**src/rtl/regfile_writeback_if.sv**
```systemverilog
// regfile_writeback_if: producer-to-writeback result handshake (valid/ready with destination and data)
interface regfile_writeback_if #(
  parameter int ADDRSIZE = 5,
  parameter int WORDSIZE = 64
);
  logic                valid;
  logic                ready;
  logic [ADDRSIZE-1:0] rd;
  logic [WORDSIZE-1:0] data;
  modport master(output valid, rd, data, input ready);
  modport slave(input valid, rd, data, output ready);
endinterface

```
**src/rtl/regfile_writeback.sv**
```systemverilog
// regfile_writeback: two-producer writeback arbiter with per-register busy scoreboard
module regfile_writeback #(
  parameter int ADDRSIZE = 5,
  parameter int WORDSIZE = 64
) (
  input  logic                clk,
  input  logic                rst,
  regfile_writeback_if.slave  alu,
  regfile_writeback_if.slave  ld,
  input  logic                iss_valid,
  input  logic [ADDRSIZE-1:0] iss_rd,
  input  logic [ADDRSIZE-1:0] q_rs1,
  input  logic [ADDRSIZE-1:0] q_rs2,
  output logic                rs1_busy,
  output logic                rs2_busy,
  output logic                regwr,
  output logic [ADDRSIZE-1:0] rd,
  output logic [WORDSIZE-1:0] rddata
);
  localparam int NREG = 1 << ADDRSIZE;
  typedef enum logic {LAST_ALU, LAST_LD} last_t;
  logic                a_v_q, a_v_d, l_v_q, l_v_d, regwr_q, regwr_d;
  logic [ADDRSIZE-1:0] a_rd_q, a_rd_d, l_rd_q, l_rd_d, rd_q, rd_d, g_rd;
  logic [WORDSIZE-1:0] a_data_q, a_data_d, l_data_q, l_data_d, rddata_q, rddata_d, g_data;
  logic [NREG-1:0]     busy_q, busy_d;
  last_t               last_q, last_d;
  logic                gnt_a, gnt_l, a_rdy, l_rdy, a_xfer, l_xfer;
  assign alu.ready = a_rdy;
  assign ld.ready  = l_rdy;
  assign rs1_busy  = busy_q[q_rs1];
  assign rs2_busy  = busy_q[q_rs2];
  assign regwr     = regwr_q;
  assign rd        = rd_q;
  assign rddata    = rddata_q;
  always_comb begin
    gnt_a    = a_v_q && (!l_v_q || last_q == LAST_LD);
    gnt_l    = l_v_q && (!a_v_q || last_q == LAST_ALU);
    a_rdy    = !a_v_q || gnt_a;
    l_rdy    = !l_v_q || gnt_l;
    a_xfer   = alu.valid && a_rdy;
    l_xfer   = ld.valid && l_rdy;
    g_rd     = gnt_a ? a_rd_q : l_rd_q;
    g_data   = gnt_a ? a_data_q : l_data_q;
    a_v_d    = a_xfer || (a_v_q && !gnt_a);
    a_rd_d   = a_xfer ? alu.rd : a_rd_q;
    a_data_d = a_xfer ? alu.data : a_data_q;
    l_v_d    = l_xfer || (l_v_q && !gnt_l);
    l_rd_d   = l_xfer ? ld.rd : l_rd_q;
    l_data_d = l_xfer ? ld.data : l_data_q;
    // x0 grants drain the entry but never raise the write strobe
    regwr_d  = (gnt_a || gnt_l) && g_rd != '0;
    rd_d     = (gnt_a || gnt_l) ? g_rd : rd_q;
    rddata_d = (gnt_a || gnt_l) ? g_data : rddata_q;
    last_d   = (a_v_q && l_v_q) ? (gnt_a ? LAST_ALU : LAST_LD) : last_q;
    busy_d   = busy_q;
    if (regwr_d) busy_d[g_rd] = 1'b0;
    if (iss_valid) busy_d[iss_rd] = 1'b1;
    busy_d[0] = 1'b0;
  end
  always_ff @(posedge clk or negedge rst) begin
    if (!rst) begin
      a_v_q    <= 1'b0;
      a_rd_q   <= '0;
      a_data_q <= '0;
      l_v_q    <= 1'b0;
      l_rd_q   <= '0;
      l_data_q <= '0;
      regwr_q  <= 1'b0;
      rd_q     <= '0;
      rddata_q <= '0;
      busy_q   <= '0;
      last_q   <= LAST_ALU;
    end else begin
      a_v_q    <= a_v_d;
      a_rd_q   <= a_rd_d;
      a_data_q <= a_data_d;
      l_v_q    <= l_v_d;
      l_rd_q   <= l_rd_d;
      l_data_q <= l_data_d;
      regwr_q  <= regwr_d;
      rd_q     <= rd_d;
      rddata_q <= rddata_d;
      busy_q   <= busy_d;
      last_q   <= last_d;
    end
  end
endmodule

```
**src/flat_wrapper.sv**
```systemverilog
// flat-port wrapper written by rule: the top's interface ports become plain ports
module regfile_writeback_flat 
#(
  parameter int ADDRSIZE = 5,
  parameter int WORDSIZE = 64
)
  (clk, rst, iss_valid, iss_rd, q_rs1, q_rs2, rs1_busy, rs2_busy, regwr, rd, rddata, alu_valid, alu_rd, alu_data, alu_ready, ld_valid, ld_rd, ld_data, ld_ready);
  regfile_writeback_if #(.ADDRSIZE(ADDRSIZE), .WORDSIZE(WORDSIZE)) alu_i ();
  regfile_writeback_if #(.ADDRSIZE(ADDRSIZE), .WORDSIZE(WORDSIZE)) ld_i ();
  input  logic clk;
  input  logic rst;
  input  logic iss_valid;
  input  logic [ADDRSIZE-1:0] iss_rd;
  input  logic [ADDRSIZE-1:0] q_rs1;
  input  logic [ADDRSIZE-1:0] q_rs2;
  output logic rs1_busy;
  output logic rs2_busy;
  output logic regwr;
  output logic [ADDRSIZE-1:0] rd;
  output logic [WORDSIZE-1:0] rddata;
  input wire logic [$bits(alu_i.valid)-1:0] alu_valid;
  input wire logic [$bits(alu_i.rd)-1:0] alu_rd;
  input wire logic [$bits(alu_i.data)-1:0] alu_data;
  output wire logic [$bits(alu_i.ready)-1:0] alu_ready;
  input wire logic [$bits(ld_i.valid)-1:0] ld_valid;
  input wire logic [$bits(ld_i.rd)-1:0] ld_rd;
  input wire logic [$bits(ld_i.data)-1:0] ld_data;
  output wire logic [$bits(ld_i.ready)-1:0] ld_ready;
  assign alu_i.valid = alu_valid;
  assign alu_i.rd = alu_rd;
  assign alu_i.data = alu_data;
  assign alu_ready = alu_i.ready;
  assign ld_i.valid = ld_valid;
  assign ld_i.rd = ld_rd;
  assign ld_i.data = ld_data;
  assign ld_ready = ld_i.ready;
  regfile_writeback #(.ADDRSIZE(ADDRSIZE), .WORDSIZE(WORDSIZE)) u_core (.clk(clk), .rst(rst), .alu(alu_i), .ld(ld_i), .iss_valid(iss_valid), .iss_rd(iss_rd), .q_rs1(q_rs1), .q_rs2(q_rs2), .rs1_busy(rs1_busy), .rs2_busy(rs2_busy), .regwr(regwr), .rd(rd), .rddata(rddata));
endmodule
```
**config.mk**
```make
export PLATFORM = ihp-sg13g2
export DESIGN_NAME = regfile_writeback_flat
export DESIGN_NICKNAME = d
export VERILOG_FILES = /design/src/rtl/regfile_writeback_if.sv /design/src/rtl/regfile_writeback.sv /design/src/flat_wrapper.sv
export SDC_FILE = /design/constraint.sdc
export NUM_CORES = 1
export LEC_CHECK = 0
export ABC_CLOCK_PERIOD_IN_PS = 1260
export BUFFER_PORTS_ARGS = -buffer_cell sg13g2_buf_4
export CORE_AREA = 18 18 248 308
export CTS_CLUSTER_DIAMETER = 60
export CTS_CLUSTER_SIZE = 5
export DETAILED_ROUTE_END_ITERATION = 16
export DIE_AREA = 0 0 266 326
export HOLD_SLACK_MARGIN = 0.15
export PLACE_DENSITY = 0.48
export SETUP_SLACK_MARGIN = 0.05
export SYNTH_ARGS = -nofsm -noshare
export SYNTH_HDL_FRONTEND = slang
export SYNTH_SLANG_ARGS = --single-unit
```
**constraint.sdc**
```tcl
create_clock -name clk -period 1.26 [get_ports clk]
set_input_delay 0.126 -clock clk [delete_from_list [all_inputs] [get_ports clk]]
set_output_delay 0.126 -clock clk [all_outputs]
set_load 0.02 [all_outputs]
```
Yosys cells after proc, flatten, opt, wreduce, memory -nomap -nowiden
Cells that the tools add are included.

storage, ports and cells
  register bits = 242
  bits of input ports = 158
  output and inout bits = 74
  logic and storage cells = 56

operators by class
  magnitude comparators = 6
  mux-type cells = 13
  bitwise gates (word level) = 4
  reduce and logical (&&, ||, !) cells = 22

operators by type and width
  kind                                                                number
  2-to-1 mux 32 bit                                                   2
  2-to-1 mux 64 bit                                                   1
  bitwise AND 32 bit                                                  1
  NOT 32 bit                                                          1
  bitwise OR 32 bit                                                   1
  < comparator 5 x 6 -> 1 bit (second input constant)                 4
  binary-select mux 1 bit (select 5 bit)                              2
  demux 1 bit (select 5 bit)                                          2
  greater-or-equal comparator 5 x 1 -> 1 bit (second input constant)  2
  logical AND 1 bit                                                   10
  logical OR 1 bit                                                    7
  2-to-1 mux 1 bit                                                    5
  2-to-1 mux 5 bit                                                    1
  nonzero test 5 bit                                                  1
  logical NOT 1 bit                                                   4
  NOT 1 bit                                                           1

Longest topological paths before layout
Gate-level depths: netlist of run 1.

  depth after elaboration = 13
  depth in mapped cells = 9

Worst setup path before layout of run 1
No wires, ideal clock.

  path kind = register to register
  start = reg u_core.a_v_q
  end = reg u_core.l_data_q[53]
  arrival time = 1.112 ns
  data required time = 1.138 ns
  slack = 0.027 ns
  stages on the path, launching flop included = 8
  period minus slack after synthesis = 1.233 ns
  path through = dfrbpq_1 -> buf_16 -> nand3_1 -> nand2_1 -> buf_2 -> buf_8 -> buf_2 -> mux2_1

between the ends
  longest elaborated chain between the ends = 5

RTL lines
  element                 RTL line                 RTL
  start, declared         regfile_writeback.sv:22  logic a_v_q, a_v_d, l_v_q, l_v_d, regwr_q, regwr_d;
  start signal, assigned  regfile_writeback.sv:74  a_v_q <= a_v_d;
  logical NOT 1 bit       regfile_writeback.sv:37  gnt_l = l_v_q && (!a_v_q || last_q == LAST_ALU);
  logical OR 1 bit        regfile_writeback.sv:37
  logical AND 1 bit       regfile_writeback.sv:37
  logical OR 1 bit        regfile_writeback.sv:39  l_rdy = !l_v_q || gnt_l;
  named net ld_ready      flat_wrapper.sv:28       output wire logic [$bits(ld_i.ready)-1:0] ld_ready;
  logical AND 1 bit       regfile_writeback.sv:41  l_xfer = ld.valid && l_rdy;
  end signal, assigned    regfile_writeback.sv:79  l_data_q <= l_data_d;
  end, declared           regfile_writeback.sv:24  logic [WORDSIZE-1:0] a_data_q, a_data_d, l_data_q, l_data_d, rddata_q, rddata_d, g_data;

The timed path passes the listed nets, and every way through them passes these cells.
A chain may end at the register's enable or synchronous reset.

Worst setup path in the final report of run 1
  start = reg u_core.busy_q[4]
  end = out rs1_busy

between the ends
  longest elaborated chain between the ends = 2

RTL lines
  element                                 RTL line                 RTL
  start, declared                         regfile_writeback.sv:25  logic [NREG-1:0] busy_q, busy_d;
  start signal, assigned                  regfile_writeback.sv:83  busy_q <= busy_d;
  binary-select mux 1 bit (select 5 bit)  regfile_writeback.sv:30  assign rs1_busy = busy_q[q_rs1];
  2-to-1 mux 1 bit (not written as such)  regfile_writeback.sv:30
  end, declared                           flat_wrapper.sv:16       output logic rs1_busy;

No other way between the ends. The select of a mux whose other input is x is not followed.

==> summary.md, run 1 <==
| Metric | Value |
|---|---|
| First-pass detailed-route iteration total | `6` |
| Net count after synthesis | `1,062` |
| Fin util | `44.52%` |
| Slowest-stage cell, CP | `dfrbpq_2` |
| Register area share after synthesis | `60.68%` |
| Max Fclk | `799.4 MHz` |
| Port bufs | `231` |
| Post-synth top flop | `dfrbpq_1` |
| Number of max-cap violations | `0` |
| Drt via density | `5.809` |
| Outcome | `finished clean` |
| DRT antenna net count | `0` |
| CTS tree | `done` |
| Final-layout fill cell count | `3,715` |
| Clock power share | `31.5%` |
| Design Power | `32.91 mW` |
| Sequential power share | `46.1%` |
| WL final | `47.31 mm` |
| Flops & latches, synth | `242` |
| FF-to-FF path depth | `13` |
| Placed cell areas | `23,640 um2` |
| Setup TNS Final | `0 ps` |
| Largest net degree at the start of global routing | `9` |
| Top-count cell post-synth | `dfrbpq_1` |
| NetSw | `7.380 mW` |
| Wl on Metal2 | `26.31 mm` |
| Metal4 routed WL | `460 um` |
| Minimum clock period after layout | `1251 ps` |
| CORE AREA | `65,910 um2` |
| PD cells | `1121 nW/um2` |
| HPWL after DPL | `36.08 mm` |
| Critical path startpoint category | `flip-flop` |
| Tap cells | `0` |
| CP max FO | `3` |
| RSZ-0062 raised after global routing | `yes` |
| Crit-path max cell delay | `200 ps` |
| Maximum VDD drop | `0.01851 V` |
| Drt wl/cell | `32.67 um` |
| Gate Count Post-Synth | `904` |
| Clock Tree Root | `buf_16` |
| Worst Skew | `7.284 ps` |
| Total gr overflow | `0` |
| Row count | `76` |
| Worst slack at placement | `-69.64 ps` |
| GRT Total Usage | `7.123%` |
| Die area | `86,720 um2` |
| Antenna violations before repair | `0` |
| Die W | `266 um` |
| Share of the synthesized area in the top cell type | `60.68%` |
| H-tree depth | `3` |
| Worst skew pair latency | `280 ps` |
| Nets | `1,599` |
| Critical Path AT | `1130 ps` |
| Final worst slack | `8.990 ps` |
| Synth Cell Area | `19,540 um2` |
| Internal Power | `25.52 mW` |
| Syn_area_per_cell | `21.61 um2` |
| Synth top area cells | `dfrbpq_1 61%, mux2_1 14%, o21ai_1 4.7%` |
| DR iter-0 viols | `344` |
| Post-route DRC | `0` |
| First-pass GRT wire length | `70.44 mm` |
| Vias in the first global route | `9,323` |
| WL Metal3 | `20.53 mm` |
| Synth Warn # | `1` |
| CP Cell Sequence | `mux2_1, a221oi_1, nor3_1, a22oi_1, nand3_1, buf_4` |
| Ant. Diodes | `0` |
| Worst slew margin | `88.41%` |
| DIE HEIGHT | `326 um` |
| Slew Limit Fails | `0` |
| Top Ports | `232` |
| Pleak | `2592 nW` |
| Fin crit share | `99.29%` |
| Finished Cell Area | `29,340 um2` |
| FF-to-FF End | `u_core.busy_q[29]` |
| Clock-pin slew on the worst setup and hold paths | `20 ps` |
| CP required | `1130 ps` |
| Comb power frac | `22.4%` |
| Final Hold Fails | `0` |
| Top Metal Used | `Metal5` |
| Initial Util | `29.64%` |
| Final setup vio count | `0` |
| Clock tree sinks | `242` |
| Synth cell types | `31` |
| CTS Buf Count | `58` |
| Crit Path Class | `flip-flop to output pin` |
| Share of post-route cells with drive strength above 1 | `27.76%` |
| Worst Tran Pin Value | `290.5 ps` |
| Reg2reg start | `u_core.busy_q[29]` |
| Cell taking the most area after synthesis | `dfrbpq_1` |
| GP Congestion | `0.5134` |
| Switching Fraction | `22.43%` |
| Hold Crit Class | `input port to async pin` |
| Crit path capture type | `output pin` |
| Most common library cells after synthesis | `242 x dfrbpq_1, 151 x mux2_1, 101 x o21ai_1, 96 x inv_1, 65 x a22oi_1` |
| Layout overhead on the synthesized area | `50.18%` |
| Reg-to-reg setup timing slack | `120 ps` |
| Max-fanout violation count | `0` |
| Deepest clock path buffer count | `3` |
| Vias | `8,412` |
## cell usage in the layout (no fill, tap or decap), drive strengths merged
cell         instances
nand4                9
mux2               151
nor2b               18
or4                  3
xnor2                1
dlygate4sd3        147
or2                  1
and2                 2
nor3                 4
nand2b              22
a221oi              17
nand3               15
nand2               26
buf                463
inv                 99
nor4                 3
o21ai              101
nor2                15
dfrbpq             242
nand3b               3
a21oi                2
a22oi               65
a21o                31
mux4                 8
## worst max-delay path: cells and delay by family (launching register included)
| kind | cells | cell delay (ps) |
|---|---|---|
| AOI/OAI and AO/OA | 2 | 260 |
| buffers and inverters | 1 | 100 |
| DFF | 1 | 200 |
| muxes | 1 | 120 |
| and+or+nand+nor | 2 | 180 |
## through the flow
stage	hold slack [ps]	instances
6_report	210.8	1448
5_1_grt	190.8	1448
4_1_cts	190.2	1444
3_5_place_dp	294.3	1212
3_3_place_gp	292.7	1212
2_1_floorplan	222.8	904
## flip-flops by register name (all words and copies together), names as in the netlist
| signal | cells |
|---|---|
| u_core.regwr | 1 |
| u_core.a_rd_q | 5 |
| u_core.a_data_q | 64 |
| u_core.a_v_q | 1 |
| u_core.rddata | 64 |
| u_core.l_v_q | 1 |
| u_core.l_rd_q | 5 |
| u_core.l_data_q | 64 |
| u_core.rd | 5 |
| u_core.last_q | 1 |
| u_core.busy_q | 31 |
## layer usage
metal,up-vias,GRT usage (%)
Metal5,-,0
Metal4,4,0.09214
Metal3,89,11.27
Metal2,3846,17.69
Metal1,4473,-
## layout make-up
cell class	count	area (um2)	share of cell area, %
inverters	97	540.7	1.843
flip-flops and latches	242	11870	40.46
clock buffers	65	2948	10.05
clock inverters	2	12.70	0.04328
repair buffers	545	7535	25.68
multi-input cells	497	6436	21.93
## power by group through the flow
stage               sequential [mW]  clock (mW)  combinational, mW
floorplan                      15.4           0               3.36
global placement               15.3           0               6.84
detailed placement             15.2           0               6.89
CTS                            15.2        10.5               7.38
global route                   15.4        10.8               8.05
finish                         15.2        10.4               7.38
## repair_timing
action	CTS	global route
pin swaps	9	8
resized for setup	19	22
hold endpoints to repair	164	0
hold buffers	148	0
setup buffers	17	6
setup endpoints to repair	108	183
## cells by family after synthesis
kind of cell           synth area share, %
multiplexers                         15.58
flip-flops                           60.68
AO/OA/AOI/OAI                        11.67
buffers and inverters                6.436
AND/OR/NAND/NOR                      5.554
XOR/XNOR                           0.07430
## worst max-delay path by stage
stage                            from                   to  slack [ps]  cells after the start
finish               u_core.busy_q[4]             rs1_busy           9                      6
global route        u_core.busy_q[25]             rs2_busy        -120                      6
floorplan                u_core.a_v_q  u_core.l_data_q[53]          70                      7
global placement         u_core.a_v_q    u_core.rddata[60]         -80                      5
CTS                  u_core.busy_q[4]             rs1_busy         -50                      6
detailed placement       u_core.a_v_q    u_core.rddata[60]         -70                      5
Power figures use the tool's default switching activity.
==> inputs of run 2 (changes only) <==
Settings changed: CELL_PAD_IN_SITES_DETAIL_PLACEMENT set to 0, CELL_PAD_IN_SITES_GLOBAL_PLACEMENT set to 2, PLACE_DENSITY 0.48 to 0.64.
==> run 2 against run 1 <==
Cell area down 0.50%. Sequential share of layout area grew 0.20 points. Setup slack better by 16 ps. Sequential power hardly changed. Register-to-register slack worse by 50 ps. Maximum frequency increased by 1.3%. Largest power group unchanged.
==> summary.md, run 2 (synthesized netlist as in run 1, its figures left out) <==
| Metric | Value |
|---|---|
| CP bufs+invs | `2` |
| Sequential power share | `46.3%` |
| Crit-path max cell delay | `190 ps` |
| Layout overhead on the synthesized area | `49.43%` |
| Fin util | `44.30%` |
| Die W | `266 um` |
| First-pass GRT wire length | `70.57 mm` |
| Top Ports | `232` |
| Row count | `76` |
| Setup TNS Final | `0 ps` |
| Fin crit share | `98.04%` |
| RSZ-0062 raised after global routing | `yes` |
| Final setup vio count | `0` |
| Clock Tree Root | `buf_16` |
| Final Hold Fails | `0` |
| Switching Fraction | `22.35%` |
| Reg2reg start | `u_core.l_v_q` |
| GRT Total Usage | `7.130%` |
| DIE HEIGHT | `326 um` |
| Drt wl/cell | `33.16 um` |
| Internal Power | `25.45 mW` |
| PD cells | `1123 nW/um2` |
| Worst Tran Pin Value | `312.5 ps` |
| Outcome | `finished clean` |
| Number of max-cap violations | `0` |
| Total gr overflow | `0` |
| CORE AREA | `65,910 um2` |
| CP max FO | `2` |
| Pleak | `2592 nW` |
| Critical path startpoint category | `flip-flop` |
| Die area | `86,720 um2` |
| Minimum clock period after layout | `1235 ps` |
| Comb power frac | `22.0%` |
| H-tree depth | `3` |
| Port bufs | `231` |
| Clock power share | `31.7%` |
| Slew Limit Fails | `0` |
| Clock-pin slew on the worst setup and hold paths | `20 ps` |
| Share of post-route cells with drive strength above 1 | `28.00%` |
| Initial Util | `29.64%` |
| Crit path capture type | `output pin` |
| Tap cells | `0` |
| Deepest clock path buffer count | `3` |
| Drt via density | `5.799` |
| CP top delay family | `simple AND/OR/NAND/NOR gates` |
| Dpl cells | `1,208` |
| Maximum VDD drop | `0.02023 V` |
| Finished Cell Area | `29,200 um2` |
| Final std cells w/o fill | `1,432` |
| Placed cell areas | `23,600 um2` |
| Hold Crit Class | `input port to async pin` |
| CP Cell Sequence | `inv_2, mux2_1, a221oi_1, nand4_1, nand4_1, buf_4` |
| Nets | `1,581` |
| Critical Path AT | `1110 ps` |
| Ant. Diodes | `0` |
| CTS tree | `done` |
| Crit path launch | `u_core.busy_q[29]` |
| HPWL after DPL | `36.77 mm` |
| Commonest cells after routing, fill and taps aside | `252 x buf_4, 234 x dfrbpq_1, 151 x mux2_1` |
| Post-route DRC | `0` |
| DR iter-0 viols | `374` |
| NetSw | `7.327 mW` |
| Max-fanout violation count | `0` |
| Largest net degree at the start of global routing | `9` |
| Crit Path Class | `flip-flop to output pin` |
| Commonest non-fill, non-tap cell in the layout | `buf_4` |
| Vias in the first global route | `9,173` |
| WL final | `47.49 mm` |
| Worst Skew | `7.080 ps` |
| Design Power | `32.78 mW` |
| Vias | `8,304` |
| Max Fclk | `809.6 MHz` |
| First-pass detailed-route iteration total | `4` |
| DRT antenna net count | `0` |
| Crit-path most repeated cell | `nand4_1` |
| CTS Buf Count | `59` |
| CP required | `1130 ps` |
| Clock tree sinks | `242` |
| Worst skew pair latency | `270 ps` |
| Worst slew margin | `87.54%` |
| Antenna violations before repair | `0` |
| GP Congestion | `0.5307` |
| Slowest-stage cell, CP | `dfrbpq_2` |
## run 2: power groups by stage
| stage | combinational [mW] | clock (mW) | sequential, mW |
|---|---|---|---|
| after global routing | 7.88 | 10.8 | 15.4 |
| after global placement | 6.81 | 0 | 15.3 |
| after floorplan | 3.36 | 0 | 15.4 |
| after detailed placement | 6.86 | 0 | 15.3 |
| final | 7.22 | 10.4 | 15.2 |
| after CTS | 7.18 | 10.5 | 15.2 |
## run 2: area by class of cell
type / count / area, um2
fillers: 3750 / 36720
flip-flops and latches: 242 / 11870
repair buffers: 526 / 7343
multi-input cells: 497 / 6452
clock buffers: 66 / 2972
inverters: 97 / 537.1
clock inverters: 4 / 23.59
## run 2: metal layers
metal / routed length (um) / GRT usage [%] / up-vias
Metal1: - / - / 4443
Metal2: 26140 / 17.69 / 3795
Metal3: 20630 / 11.26 / 66
Metal4: 724 / 0.1261 / 0
Metal5: 0 / 0 / -
## run 2: per-stage QoR
step | hold WS, ps | worst slack [ps]
2_1_floorplan | 222.8 | 70.50
3_3_place_gp | 291.6 | -10.58
3_5_place_dp | 293.4 | -12.72
4_1_cts | 150.9 | -5.093
5_1_grt | 165.7 | -71.92
6_report | 185.3 | 24.75
## run 2: timing repair
action | in CTS | in global routing
setup buffers | 0 | 8
pin swaps | 5 | 21
hold endpoints to repair | 157 | 0
gates resized for setup | 14 | 28
hold buffers | 146 | 0
setup endpoints to repair | 55 | 162
## run 2: worst paths after layout
kind	end	depth (start not counted)	slack (ps)
worst max-delay path	rs2_busy	6	20
worst min-delay path	u_core.rddata[42]	2	190
worst max register to register	u_core.busy_q[3]	7	70
worst min register to register	u_core.rddata[12]	2	300
max in group asynchronous	u_core.rddata[41]	3	640
min in group clk	u_core.busy_q[14]	3	200
